$ cat config.mk
export PLATFORM = ihp-sg13g2
export DESIGN_NAME = btn_pulse_gen
export DESIGN_NICKNAME = d
export VERILOG_FILES = /design/src/rtl/btn_pulse_gen.sv
export SDC_FILE = /design/constraint.sdc
export NUM_CORES = 1
export LEC_CHECK = 0
export BUFFER_PORTS_ARGS = -buffer_cell sg13g2_buf_1
export CAP_MARGIN = 20
export CORE_AREA = 24 24 113 116
export DETAILED_ROUTE_END_ITERATION = 7
export DIE_AREA = 0 0 137 140
export GPL_ROUTABILITY_DRIVEN = 0
export GPL_TIMING_DRIVEN = 0
export PLACE_DENSITY = 0.79
export SLEW_MARGIN = 20
export SYNTH_ARGS = -nofsm -noshare
export SYNTH_HDL_FRONTEND = slang
export SYNTH_SLANG_ARGS = --single-unit
$ cat constraint.sdc
create_clock -name clk -period 1.4 [get_ports clk]
set_input_delay 0.14 -clock clk [delete_from_list [all_inputs] [get_ports clk]]
set_output_delay 0.14 -clock clk [all_outputs]
set_load 0.005 [all_outputs]
$ cat src/rtl/btn_pulse_gen.sv
// Push-button conditioner: synchronizer, debounce FSM, single-cycle press/release pulses and a press counter.
// Optional auto-repeat of press pulses while held: define BTN_AUTO_REPEAT_EN.
`timescale 1ns/1ps

module btn_pulse_gen #(
   parameter int unsigned SYNC_STAGES = 2,
   parameter int unsigned DB_LIMIT    = 1000000,
   parameter int unsigned CNT_W       = 20
`ifdef BTN_AUTO_REPEAT_EN
   ,
   parameter int unsigned REPEAT_DELAY  = 50000000,
   parameter int unsigned REPEAT_PERIOD = 10000000
`endif
) (
   input  logic        clk,
   input  logic        rst,
   input  logic        btn_in,
   output logic        btn_level,
   output logic        press_pulse,
   output logic        release_pulse,
   output logic [15:0] press_cnt
);

   localparam int unsigned PCNT_W = 16;
   localparam logic [CNT_W-1:0] DB_LAST = CNT_W'(DB_LIMIT - 1);

   typedef enum logic [1:0] {
      IDLE,
      PRESS_WAIT,
      HELD,
      RELEASE_WAIT
   } state_t;

   logic [SYNC_STAGES-1:0] sync;
   logic                   btn_s;

   state_t              state, state_nxt;
   logic [CNT_W-1:0]    cnt, cnt_nxt;
   logic                level_nxt;
   logic                press_nxt;
   logic                release_nxt;
   logic [PCNT_W-1:0]   press_cnt_nxt;

`ifdef BTN_AUTO_REPEAT_EN
   logic [31:0] hold_tmr, hold_tmr_nxt;
   logic        repeating, repeating_nxt;
   logic [31:0] rpt_last;

   // First repeat waits REPEAT_DELAY, later ones REPEAT_PERIOD.
   assign rpt_last = repeating ? 32'(REPEAT_PERIOD - 1) : 32'(REPEAT_DELAY - 1);
`endif

   // Metastability synchronizer; only the last stage feeds the FSM.
   always_ff @(posedge clk) begin
      if (rst) begin
         sync <= '0;
      end else begin
         sync <= {sync[SYNC_STAGES-2:0], btn_in};
      end
   end

   assign btn_s = sync[SYNC_STAGES-1];

   always_ff @(posedge clk) begin
      if (rst) begin
         state         <= IDLE;
         cnt           <= '0;
         btn_level     <= 1'b0;
         press_pulse   <= 1'b0;
         release_pulse <= 1'b0;
         press_cnt     <= '0;
`ifdef BTN_AUTO_REPEAT_EN
         hold_tmr      <= '0;
         repeating     <= 1'b0;
`endif
      end else begin
         state         <= state_nxt;
         cnt           <= cnt_nxt;
         btn_level     <= level_nxt;
         press_pulse   <= press_nxt;
         release_pulse <= release_nxt;
         press_cnt     <= press_cnt_nxt;
`ifdef BTN_AUTO_REPEAT_EN
         hold_tmr      <= hold_tmr_nxt;
         repeating     <= repeating_nxt;
`endif
      end
   end

   // Debounce decisions: a level change is accepted after DB_LIMIT stable samples.
   always_comb begin
      state_nxt     = state;
      cnt_nxt       = cnt;
      level_nxt     = btn_level;
      press_nxt     = 1'b0;
      release_nxt   = 1'b0;
      press_cnt_nxt = press_cnt;
`ifdef BTN_AUTO_REPEAT_EN
      hold_tmr_nxt  = hold_tmr;
      repeating_nxt = repeating;
`endif
      case (state)
         IDLE: begin
            if (btn_s) begin
               state_nxt = PRESS_WAIT;
               cnt_nxt   = '0;
            end
         end
         PRESS_WAIT: begin
            if (!btn_s) begin
               state_nxt = IDLE;
            end else if (cnt == DB_LAST) begin
               state_nxt     = HELD;
               level_nxt     = 1'b1;
               press_nxt     = 1'b1;
               press_cnt_nxt = press_cnt + PCNT_W'(1);
`ifdef BTN_AUTO_REPEAT_EN
               hold_tmr_nxt  = '0;
               repeating_nxt = 1'b0;
`endif
            end else begin
               cnt_nxt = cnt + CNT_W'(1);
            end
         end
         HELD: begin
            if (!btn_s) begin
               state_nxt = RELEASE_WAIT;
               cnt_nxt   = '0;
            end
`ifdef BTN_AUTO_REPEAT_EN
            else if (hold_tmr == rpt_last) begin
               press_nxt     = 1'b1;
               press_cnt_nxt = press_cnt + PCNT_W'(1);
               hold_tmr_nxt  = '0;
               repeating_nxt = 1'b1;
            end else begin
               hold_tmr_nxt = hold_tmr + 32'd1;
            end
`endif
         end
         RELEASE_WAIT: begin
            if (btn_s) begin
               state_nxt = HELD;
            end else if (cnt == DB_LAST) begin
               state_nxt   = IDLE;
               level_nxt   = 1'b0;
               release_nxt = 1'b1;
            end else begin
               cnt_nxt = cnt + CNT_W'(1);
            end
         end
         default: begin
            state_nxt = IDLE;
         end
      endcase
   end

endmodule

After elaboration in Yosys (flattened, before gate mapping)
Index checks and enable logic that the tools add are counted.
Storage, ports and cells
  RAM bits: 0
  word-level logic and storage cells: 51
  memories kept: 0
  output and inout bits: 19
  bits in latches: 0
  input bits: 3
  register bits: 43
  memory bits (read-only): 0
Cells by class
  $add $sub $neg: 2
  mux-type cells: 19
  reductions and logical operators: 8
  equal/unequal tests: 12
  shift-type cells: 0
  bitwise logic cells: 3
  $lt $le $gt $ge: 0
  multipliers: 0
  div/mod/pow operators: 0
Operators with widths (number)
  $mux 20: 5
  $pmux 20 s4: 1
  $add 20x1->20 const B: 1
  $eq 20x20->1 const B: 1
  $add 16x1->16 const B: 1
  $mux 2: 6
  $ne 2x2->1 const B: 6
  $pmux 2 s4: 1
  $reduce_and 4->1: 2
  $ne 3x3->1 const B: 2
  $reduce_or 3->1: 2
  $mux 1: 5
  $reduce_and 5->1: 1
  $eq 2x2->1 const B: 2
  $not 1->1: 3
  $reduce_and 3->1: 1
  $eq 2x1->1 const B: 1
  $logic_not 2->1: 1
  $pmux 1 s2: 1
  $reduce_bool 2->1: 1

Longest topological paths before layout
Gate-level depths: netlist (run 1).
  word-level depth: 4
  mapped depth: 7
  mapped depth without buffers: 5

Worst setup path after synthesis (run 1)
Ideal clock, no wire load.
  kind: register to register
  start point: register cnt[6]
  end point: register cnt[19]
  data required time: 1.278 ns
  setup time: 0.122 ns
  clock period less this slack: 1.282 ns
  arrival time: 1.160 ns
  stages on the path, launching flop included: 6
  path buffers: 0
  slack: 0.118 ns
  cells stage by stage: dfrbpq_1 > nand4_1 > nor4_2 > nand3_1 > nor4_1 > mux2_1
Between the ends
  cells in the longest elaborated chain, start to end: 4
  elaborated cells on any way between the ends: 6
  classes of those cells: 1 x add/sub; 1 x eq/ne; 4 x mux
Ends and longest elaborated chain
  from (decl): RTL line 38  | logic [CNT_W-1:0] cnt, cnt_nxt;
  from (signal assigned): RTL line 78  | cnt <= cnt_nxt;
  $add 20x1->20 or $eq 20x20->1 (tied branches)
  $mux 20 *: RTL line 112, 144
  $mux 20, on equally long branches: RTL line 142, 110
  $pmux 20 s4 *: RTL line 102  | case (state)
Every way passes the cells marked *; elsewhere a longest branch is shown, timed or not. The select of a mux whose other input is x is not followed.
A chain may end at the register's enable or synchronous reset.

Final worst setup path (run 1)
  start point: register cnt[8]
  end point: register press_cnt[10]
Between the ends
  cells in the longest elaborated chain, start to end: 2
Ends and longest elaborated chain
  $eq 20x20->1: RTL line 112  | end else if (cnt == DB_LAST) begin
  $reduce_and 3->1 (no source line)
  to (signal assigned): RTL line 82  | press_cnt <= press_cnt_nxt;
  to (decl): RTL line 21  | output logic [15:0] press_cnt
No other way between the ends.

==> results.yml, run 1 <==
run_status:
  outcome: "complete, but fails checks"
  violations: "negative setup slack"
clock_network:
  hold_buffers: 0
  cts_made_buffers: 9
  clockBufferDepth: 2
  cts_root_buffer: "buf_4"
  cts_tree: "built"
  clk_latency_ns: 0.23
  htree_num_levels: 3
  cts.sinks: 43
  clk_pin_slew_ns: 0.04
setup_path:
  start_kind: "flop"
  crit_path_end_kind: "flop"
  critical_path.max_fanout: 8
  criticalPathCategory: "reg -> reg"
  critical_path_arrival_ns: 1.51
  critPathRequiredTime_ns: 1.50
pwr:
  switching_share: 0.1515
  clkPwrFrac: 0.235
  p_seq_frac: 0.733
  power_mw: 2.275
  pwr-share-comb: 0.032
  vdd_drop_max_v: 0.003798
  pwr_density_cell_nw_per_um2: 406.9
  power_leakage_nw: 159.0
  p_switching_mw: 0.3447
  intPower_mw: 1.931
floorplanning:
  fp.dieH_um: 140
  die_w_um: 137
  io_pins: 22
  dieArea_um2: 19180
  tap_cells: 0
  rows: 23
  start_util: 0.5814
  core_um2: 7720
final_layout:
  layout.cells.non_filler: 404
  fin_area_um2: 5592
  n_antenna_cell: 0
  fillCellCount: 358
  area_growth_pct: 24.58
  final_nets: 404
  drive_above_1_share: 0.1262
  seq_area_um2: 2128
  fin_util: 0.7243
  multiInputGateArea_um2: 2223
yosys:
  syn-cell-area_um2: 4489
  ys_ff_latch: 43
  synthDistinctLibCells: 29
  seq_area_frac_synth: 0.4693
  synth_warnings: 1
  syn_avg_cell_area_um2: 15.97
  syn-instance-count: 281
sta:
  fin_tns_setup_ns: -0.01029
  hold_ws_ns: 0.05656
  clock_skew_ns: 0.008182
  setup_violations: 2
  finalCriticalPeriod_ns: 1.409
  slew_viol_final: 0
  finalHoldViolCount: 0
  grt_setup_unrepaired: "yes"
  finalCritPeriodShare: 1.006
  max_slew_margin: 0.9053
  setup_ws_ns: -0.008834
  max_freq_mhz: 709.8
  drv_fanout: 0
  tightest_slew_ns: 0.2375
run:
  cap_violations: 0
grt:
  grt_pass1_vias: 2189
  track_usage: 0.06316
  grt_max_degree: 9
  antenna_found_initial: 0
  grt_pass1_wl_mm: 13.89
  grt_overflow_total: 0
placement:
  place_inst: 357
  place_hpwl_mm: 6.300
  placed_area_um2: 5040
  io_buffers: 21
  pre_cts_ws_ns: -0.3170
routing:
  viasPerCell: 5.715
  postRouteAntennaNets: 0
  wl_metal4_um: 549
  drt-total-wl_mm: 9.118
  metal2_length_mm: 4.806
  num_vias: 2309
  route.detailed.drc: 0
  routedWlPerCell_um: 22.57
  first_iter_violations: 192
  dr.pass1.iters: 4
  metal3_length_mm: 3.719
worst_hold_path:
  hold_class: "in -> reg"
path summary, 6_finish.rpt:
kind / startpoint / to / slack, ns / cells after the start
worst max-delay path: cnt[8] / press_cnt[10] / -0.009 / 10
worst min-delay path: btn_in / sync[0] / 0.06 / 2
worst max register to register: cnt[8] / press_cnt[10] / -0.009 / 10
worst min register to register: sync[0] / sync[1] / 0.26 / 1
synthesized netlist by cell type (all sizes together):
| library cell | n | area, um^2 |
|---|---|---|
| dfrbpq | 43 | 2107 |
| nor2 | 26 | 192.3 |
| nand2 | 21 | 152.4 |
| a21oi | 20 | 181.4 |
| mux2 | 16 | 290.3 |
| nor3 | 16 | 145.2 |
| and2 | 15 | 136.1 |
| buf | 15 | 132.5 |
| nand3 | 14 | 127.0 |
| o21ai | 14 | 127.0 |
| inv | 13 | 70.76 |
| nand4 | 13 | 141.5 |
| nor4 | 12 | 174.2 |
| nand2b | 8 | 72.58 |
| or3 | 8 | 101.6 |
| nor2b | 5 | 45.36 |
| xor2 | 5 | 72.58 |
| and4 | 4 | 58.06 |
| nand3b | 4 | 50.80 |
| a221oi | 2 | 29.03 |
| or2 | 2 | 18.14 |
| xnor2 | 2 | 29.03 |
| a21o | 1 | 12.70 |
| or4 | 1 | 14.52 |
| tiehi | 1 | 7.258 |
registers in the layout, indices dropped and copies added, names as in the netlist:
name	flops
btn_level	1
cnt	20
press_cnt	16
press_pulse	1
release_pulse	1
state	2
sync	2
timing repair:
action	CTS	global route
pin swaps	10	11
setup buffers	16	21
resized for setup	15	19
endpoints found under the setup margin	33	31
worst max-delay path, cell delays in order (launching register included):
cell	delay [ns]
dfrbpq_2	0.19
nand2b_2	0.11
nor4_2	0.17
buf_2	0.13
buf_8	0.07
nand4_1	0.16
buf_2	0.14
buf_8	0.08
buf_1	0.06
o21ai_1	0.08
a21oi_1	0.08
power groups by stage:
| stage | clock network, mW | logic, mW | registers, mW |
|---|---|---|---|
| 2_1_floorplan | 0 | 0.0453 | 1.69 |
| 3_3_place_gp | 0 | 0.0604 | 1.69 |
| 3_5_place_dp | 0 | 0.0679 | 1.69 |
| 4_1_cts | 0.548 | 0.0674 | 1.67 |
| 5_1_grt | 0.602 | 0.0823 | 1.67 |
| 6_report | 0.535 | 0.0726 | 1.67 |
layout make-up:
class / count / share of cell area
inverters: 13 / 0.01265
tie cells: 43 / 0.05581
clock buffers: 9 / 0.02336
flip-flops and latches: 43 / 0.3806
clock inverters: 5 / 0.004867
plain buffers: 12 / 0.01947
multi-input cells: 209 / 0.3975
repair buffers: 70 / 0.1058
kinds of logic after synthesis:
group | share of synthesized area
AOI/OAI and AO/OA | 0.07801
other | 0.001617
DFF | 0.4693
xor gates and xnor gates | 0.02264
and+or+nand+nor | 0.3185
buffers and inverters | 0.04527
muxes | 0.06467
layer usage:
metal,vias to the layer above,part of all wire,track usage
Metal2,1005,0.53,0.1702
Metal3,84,0.41,0.09223
Metal4,2,0.060,0
Metal1,1218,-,-
Metal5,-,0.0046,0
placed cells by master (no fill, tap or decap), types with 8 or more instances in the layout:
master     n
nand2_1   21
tiehi     43
a21oi_1   18
nand4_1   13
dfrbpq_1  31
inv_1     18
mux2_1    16
dfrbpq_2  12
o21ai_1   14
buf_1     65
nand3_1   14
nor3_1    13
buf_4     12
and2_1    15
nor2_1    25
buf_2     10
or3_1      8
Note: power is estimated with default switching activity, not from simulation.
==> run 2, diff against run 1 <==
--- a/config.mk
+++ b/config.mk
@@ -9,8 +9,10 @@
 export CAP_MARGIN = 20
-export CORE_AREA = 24 24 113 116
+export CORE_AREA = 24 24 112 115
+export CTS_BUF_LIST = sg13g2_buf_8
+export CTS_CLUSTER_SIZE = 7
 export DETAILED_ROUTE_END_ITERATION = 7
-export DIE_AREA = 0 0 137 140
+export DIE_AREA = 0 0 136 139
 export GPL_ROUTABILITY_DRIVEN = 0
 export GPL_TIMING_DRIVEN = 0
-export PLACE_DENSITY = 0.79
+export PLACE_DENSITY = 0.81
 export SLEW_MARGIN = 20
==> constraint.sdc (replaced) <==
create_clock -name clk -period 1.4 [get_ports clk]
set_input_delay 0.28 -clock clk [delete_from_list [all_inputs] [get_ports clk]]
set_output_delay 0.28 -clock clk [all_outputs]
set_load 0.005 [all_outputs]
==> run 2 against run 1 <==
Net effect: the run now ends clean; clock power increased by 50%; sequential share of layout area decreased by 1.4 points; wire length fell by 0.48%; clock-buffer cell count did not move; setup slack better by 0.022 ns; combinational power barely moved; hold slack gained 0.20 ns; design area is 3.6% higher; via count up 5.2%; core utilization grew 3.5 points; fmax rose by 1.6%; sequential power barely moved.
==> results.yml, run 2 (synthesis results as in run 1) <==
final_layout:
  area_growth_pct: 29.10
  fillCellCount: 334
  final_cell_mix: "buf_1 (67), tiehi (43), dfrbpq_1 (32), nor2_1 (25), nand2_1 (21)"
  final_nets: 413
  n_antenna_cell: 0
  layout.cells.non_filler: 413
  final_common_cell: "buf_1"
  fin_area_um2: 5795
  seq_area_um2: 2126
  multiInputGateArea_um2: 2223
  drive_above_1_share: 0.1356
  regMostFlops: "cnt"
  reg_top3: "cnt: 20 flops, press_cnt: 16 flops"
  largest_register_ffs: 20
sta:
  max_freq_mhz: 721.0
  drv_fanout: 0
  finalCriticalPeriod_ns: 1.387
  tightest_slew_ns: 0.2603
  max_slew_margin: 0.8962
  grt_setup_unrepaired: "yes"
  finalHoldViolCount: 0
  setup_violations: 0
  clock_skew_ns: 0.002872
  slew_viol_final: 0
  setup_ws_ns: 0.01298
  finalCritPeriodShare: 0.9907
clock_network:
  clk_latency_ns: 0.17
  cts_made_buffers: 9
  cts.sinks: 43
  clk_pin_slew_ns: 0.03
  cts_root_buffer: "buf_8"
  htree_num_levels: 3
  clockBufferDepth: 2
  cts_tree: "built"
  hold_buffers: 0
pwr:
  p_switching_mw: 0.3765
  p_seq_frac: 0.657
  pwr_density_cell_nw_per_um2: 440.2
  power_leakage_nw: 146.2
  intPower_mw: 2.175
  pwr-share-comb: 0.029
  vdd_drop_max_v: 0.004055
  clkPwrFrac: 0.315
  switching_share: 0.1476
  power_mw: 2.551
grt:
  antenna_found_initial: 0
  grt_pass1_vias: 2131
  grt_max_degree: 9
  track_usage: 0.06379
  grt_overflow_total: 0
  grt_pass1_wl_mm: 13.56
routing:
  drt-total-wl_mm: 9.074
  routedWlPerCell_um: 21.97
  viasPerCell: 5.881
  first_iter_violations: 302
  route.detailed.drc: 0
  num_vias: 2429
  dr.pass1.iters: 4
  postRouteAntennaNets: 0
placement:
  place_inst: 357
  pre_cts_ws_ns: -0.2815
  place_hpwl_mm: 6.188
  placed_area_um2: 5040
  io_buffers: 21
floorplanning:
  fp.dieH_um: 139
  io_pins: 22
  tap_cells: 0
  dieArea_um2: 18900
  rows: 23
  die_w_um: 136
  core_um2: 7637
  start_util: 0.5878
setup_path:
  regToRegEndpoint: "press_cnt[14]"
  cp-endpoint: "press_cnt[14]"
  crit_slowest_cell: "dfrbpq_2"
  path_cells: "nand2b_1 -> nor4_2 -> buf_2 -> buf_8 -> nand4_1 -> buf_2 -> buf_8 -> buf_16 -> or3_1 -> a21oi_1"
  worstReg2RegStart: "cnt[10]"
  crit_path_end_kind: "flop"
  slowest_delay_ns: 0.20
  critPathRequiredTime_ns: 1.44
  criticalPathCategory: "reg -> reg"
  cp-startpoint: "cnt[10]"
  start_kind: "flop"
  critical_path_arrival_ns: 1.43
  reg2reg_slack_ns: 0.01
  critical_path.max_fanout: 8
  ff2ff_path_depth: 10
run:
  cap_violations: 0
worst_hold_path:
  hold_class: "in -> reg"
run_status:
  outcome: "finished, final reports clean"
run 2: changes by cell type in the layout (fill, tap and decap cells not counted), moves of 2 or more:
cell / before / now
buf_4: 12 / 2
buf_8: 4 / 14
buf_2: 10 / 16
buf_1: 65 / 67
run 2: cell type report:
class	count	share of cell area
Multi-Input combinational cell	209	0.3835
Sequential cell	43	0.3669
Buffer	13	0.02379
Clock inverter	5	0.004696
Timing Repair Buffer	78	0.1183
Clock buffer	9	0.03663
Inverter	13	0.01221
Tie cell	43	0.05385
run 2: critical path, delay by kind of cell (launching register included):
family,cells,cell delay (ns)
AND/OR/NAND/NOR,4,0.50
buffers and inverters,5,0.47
flip-flops,1,0.20
AO/OA/AOI/OAI,1,0.07
run 2: how the worst min path moves through the flow:
stage	from	endpoint	slack [ns]	cells after the start
floorplan	sync[0]	sync[1]	0.25	1
global placement	sync[0]	sync[1]	0.25	1
detailed placement	sync[0]	sync[1]	0.26	1
CTS	btn_in	sync[0]	0.25	2
global route	btn_in	sync[0]	0.24	2
finish	btn_in	sync[0]	0.26	2
run 2: per-layer routing:
metal / share of wire / track usage / wire length, um
Metal2: 0.55 / 0.1714 / 4975
Metal5: 0 / 0 / 0
Metal3: 0.39 / 0.09155 / 3545
Metal4: 0.061 / 0 / 553
run 2: power groups by stage:
stage | clock [mW] | combinational, mW | sequential [mW]
2_1_floorplan | 0 | 0.0453 | 1.69
3_3_place_gp | 0 | 0.0599 | 1.69
3_5_place_dp | 0 | 0.0664 | 1.69
4_1_cts | 0.824 | 0.0653 | 1.67
5_1_grt | 0.870 | 0.0821 | 1.67
6_report | 0.803 | 0.0728 | 1.68
run 2: repair_timing:
action | in CTS | in global routing
pin swaps | 6 | 19
setup endpoints to repair | 33 | 31
gates resized for setup | 13 | 31
setup buffers | 18 | 27
run 2: metrics by stage:
stage          hold slack [ns]  setup TNS (ns)  utilization
2_1_floorplan           0.2464               0            -
3_3_place_gp            0.2518         -0.6188       0.6477
3_5_place_dp            0.2647          -4.340       0.6600
4_1_cts                 0.2460               0       0.7128
5_1_grt                 0.2426         -0.5342       0.7589
6_report                0.2556               0       0.7589
==> run 3, diff against run 2 <==
--- a/config.mk
+++ b/config.mk
@@ -9,3 +9,3 @@
 export CAP_MARGIN = 20
-export CORE_AREA = 24 24 112 115
+export CORE_AREA = 24 24 121 124
 export CTS_BUF_LIST = sg13g2_buf_8
@@ -13,6 +13,6 @@
 export DETAILED_ROUTE_END_ITERATION = 7
-export DIE_AREA = 0 0 136 139
+export DIE_AREA = 0 0 145 148
 export GPL_ROUTABILITY_DRIVEN = 0
 export GPL_TIMING_DRIVEN = 0
-export PLACE_DENSITY = 0.81
+export PLACE_DENSITY = 0.73
 export SLEW_MARGIN = 20
--- a/constraint.sdc
+++ b/constraint.sdc
@@ -3,2 +3,2 @@
 set_output_delay 0.28 -clock clk [all_outputs]
-set_load 0.005 [all_outputs]
+set_load 0.01 [all_outputs]
==> run 3 against run 2 <==
Net effect: final cell count grew 0.48%; sequential power about the same; register-to-register slack better by 0.02 ns; combinational power hardly changed; wire length is essentially flat; setup slack gained 0.020 ns; fmax up 1.5%; largest power group unchanged; via count shrank 1.2%; total power increased by 0.47%; non-clock buffer count grew 2.
==> results.yml, run 3 (synthesis results as in run 1) <==
pwr:
  p_switching_mw: 0.3893
  pwr_density_cell_nw_per_um2: 440.2
  intPower_mw: 2.174
  clkPwrFrac: 0.318
  p_seq_frac: 0.654
  power_leakage_nw: 236.4
  vdd_drop_max_v: 0.005353
  pwr-share-comb: 0.028
  switching_share: 0.1519
floorplanning:
  io_pins: 22
  die_w_um: 145
  rows: 25
  start_util: 0.4899
  dieArea_um2: 21460
  tap_cells: 0
  fp.dieH_um: 148
  core_um2: 9163
sta:
  hold_ws_ns: 0.2503
  max_slew_margin: 0.9086
  grt_setup_unrepaired: "yes"
  max_freq_mhz: 731.6
  fin_tns_setup_ns: 0
  tightest_slew_ns: 0.2293
  clock_skew_ns: 0.003725
  setup_violations: 0
  drv_fanout: 0
  slew_viol_final: 0
  finalCriticalPeriod_ns: 1.367
  finalHoldViolCount: 0
  finalCritPeriodShare: 0.9764
setup_path:
  critPathRequiredTime_ns: 1.46
  critical_path.max_fanout: 8
  path_cells: "nand2b_2 -> nor4_2 -> buf_1 -> buf_1 -> and4_2 -> buf_2 -> buf_4 -> nor3_1 -> mux2_1"
  worstReg2RegStart: "cnt[8]"
  path_buf_inv: 4
  critical_path_arrival_ns: 1.43
  slowest_delay_ns: 0.21
  start_kind: "flop"
  crit_slowest_cell: "and4_2"
  crit_path_end_kind: "flop"
  regToRegEndpoint: "cnt[2]"
  reg2reg_slack_ns: 0.03
  criticalPathCategory: "reg -> reg"
  crit_top_cell: "buf_1"
  crit_family: "simple AND/OR/NAND/NOR gates"
  ff2ff_path_depth: 9
grt:
  grt_pass1_wl_mm: 14.27
  track_usage: 0.05812
  grt_pass1_vias: 2316
  grt_overflow_total: 0
  grt_max_degree: 9
  antenna_found_initial: 0
final_layout:
  fin_util: 0.6354
  layout.cells.non_filler: 415
  fin_area_um2: 5822
  final_cell_mix: "buf_1 (69), tiehi (43), dfrbpq_1 (29), nor2_1 (25), nand2_1 (21)"
  n_antenna_cell: 0
  final_common_cell: "buf_1"
  area_growth_pct: 29.71
  final_nets: 415
  regMostFlops: "cnt"
  largest_register_ffs: 20
  reg_top3: "cnt: 20 flops, press_cnt: 16 flops"
  drive_above_1_share: 0.1470
placement:
  placed_area_um2: 5040
  place_inst: 357
  place_hpwl_mm: 6.119
  io_buffers: 21
run_status:
  outcome: "finished, final reports clean"
routing:
  first_iter_violations: 190
  route.detailed.drc: 0
  dr.pass1.iters: 5
  num_vias: 2399
  postRouteAntennaNets: 0
  routedWlPerCell_um: 21.88
  viasPerCell: 5.781
  drt-total-wl_mm: 9.081
clock_network:
  clk_pin_slew_ns: 0.03
  hold_buffers: 0
  clk_latency_ns: 0.18
  cts_tree: "built"
  cts_made_buffers: 9
  clockBufferDepth: 2
  htree_num_levels: 3
  cts_root_buffer: "buf_8"
  cts.sinks: 43
worst_hold_path:
  whs_path_depth: 2
  min_to: "sync[0]"
  hold_class: "in -> reg"
  hold_start: "btn_in"
run:
  cap_violations: 0
## run 3: changes by cell type in the layout (fill, tap and decap cells not counted), sizes merged
cell  change
buf       +2
## run 3: worst max path at each step
stage / startpoint / to / slack (ns) / depth (start not counted)
floorplan: cnt[6] / cnt[19] / 0.12 / 5
global placement: cnt[6] / cnt[19] / -0.1 / 5
detailed placement: cnt[10] / press_cnt[14] / -0.30 / 9
CTS: cnt[15] / cnt[2] / 0.002 / 8
global route: cnt[8] / cnt[9] / -0.05 / 11
finish: cnt[8] / cnt[2] / 0.03 / 9
## run 3: through the flow
stage	total power [mW]	setup slack (ns)
finish	2.563	0.03310
global route	2.640	-0.05463
CTS	2.561	0.001987
detailed placement	1.755	-0.2962
global placement	1.748	-0.09626
floorplan	1.732	0.1180
## run 3: final cells by class
class / count / area [um^2]
sequential: 43 / 2132
clock buffer: 9 / 212.3
tie: 43 / 312.1
multi-input combinational: 209 / 2228
inverter: 13 / 70.76
clock inverter: 5 / 27.22
buffer: 13 / 123.4
timing repair buffer: 80 / 716.7
fill: 483 / 3340
## run 3: layer usage
metal	routed length [um]	global-route usage	share of wire
Metal4	404	0	0.044
Metal3	3850	0.08745	0.42
Metal5	0	0	0
Metal2	4827	0.1535	0.53
## run 3: timing repair
action | in CTS | in global routing
setup buffers | 20 | 28
resized for setup | 11 | 31
pin swaps | 9 | 17
endpoints found under the setup margin | 33 | 34
## run 3: power by group through the flow
| stage | Clock [mW] | Sequential (mW) | Combinational [mW] |
|---|---|---|---|
| 2_1_floorplan | 0 | 1.69 | 0.0452 |
| 3_3_place_gp | 0 | 1.69 | 0.0610 |
| 3_5_place_dp | 0 | 1.69 | 0.0681 |
| 4_1_cts | 0.821 | 1.67 | 0.0675 |
| 5_1_grt | 0.883 | 1.67 | 0.0826 |
| 6_report | 0.815 | 1.68 | 0.0728 |
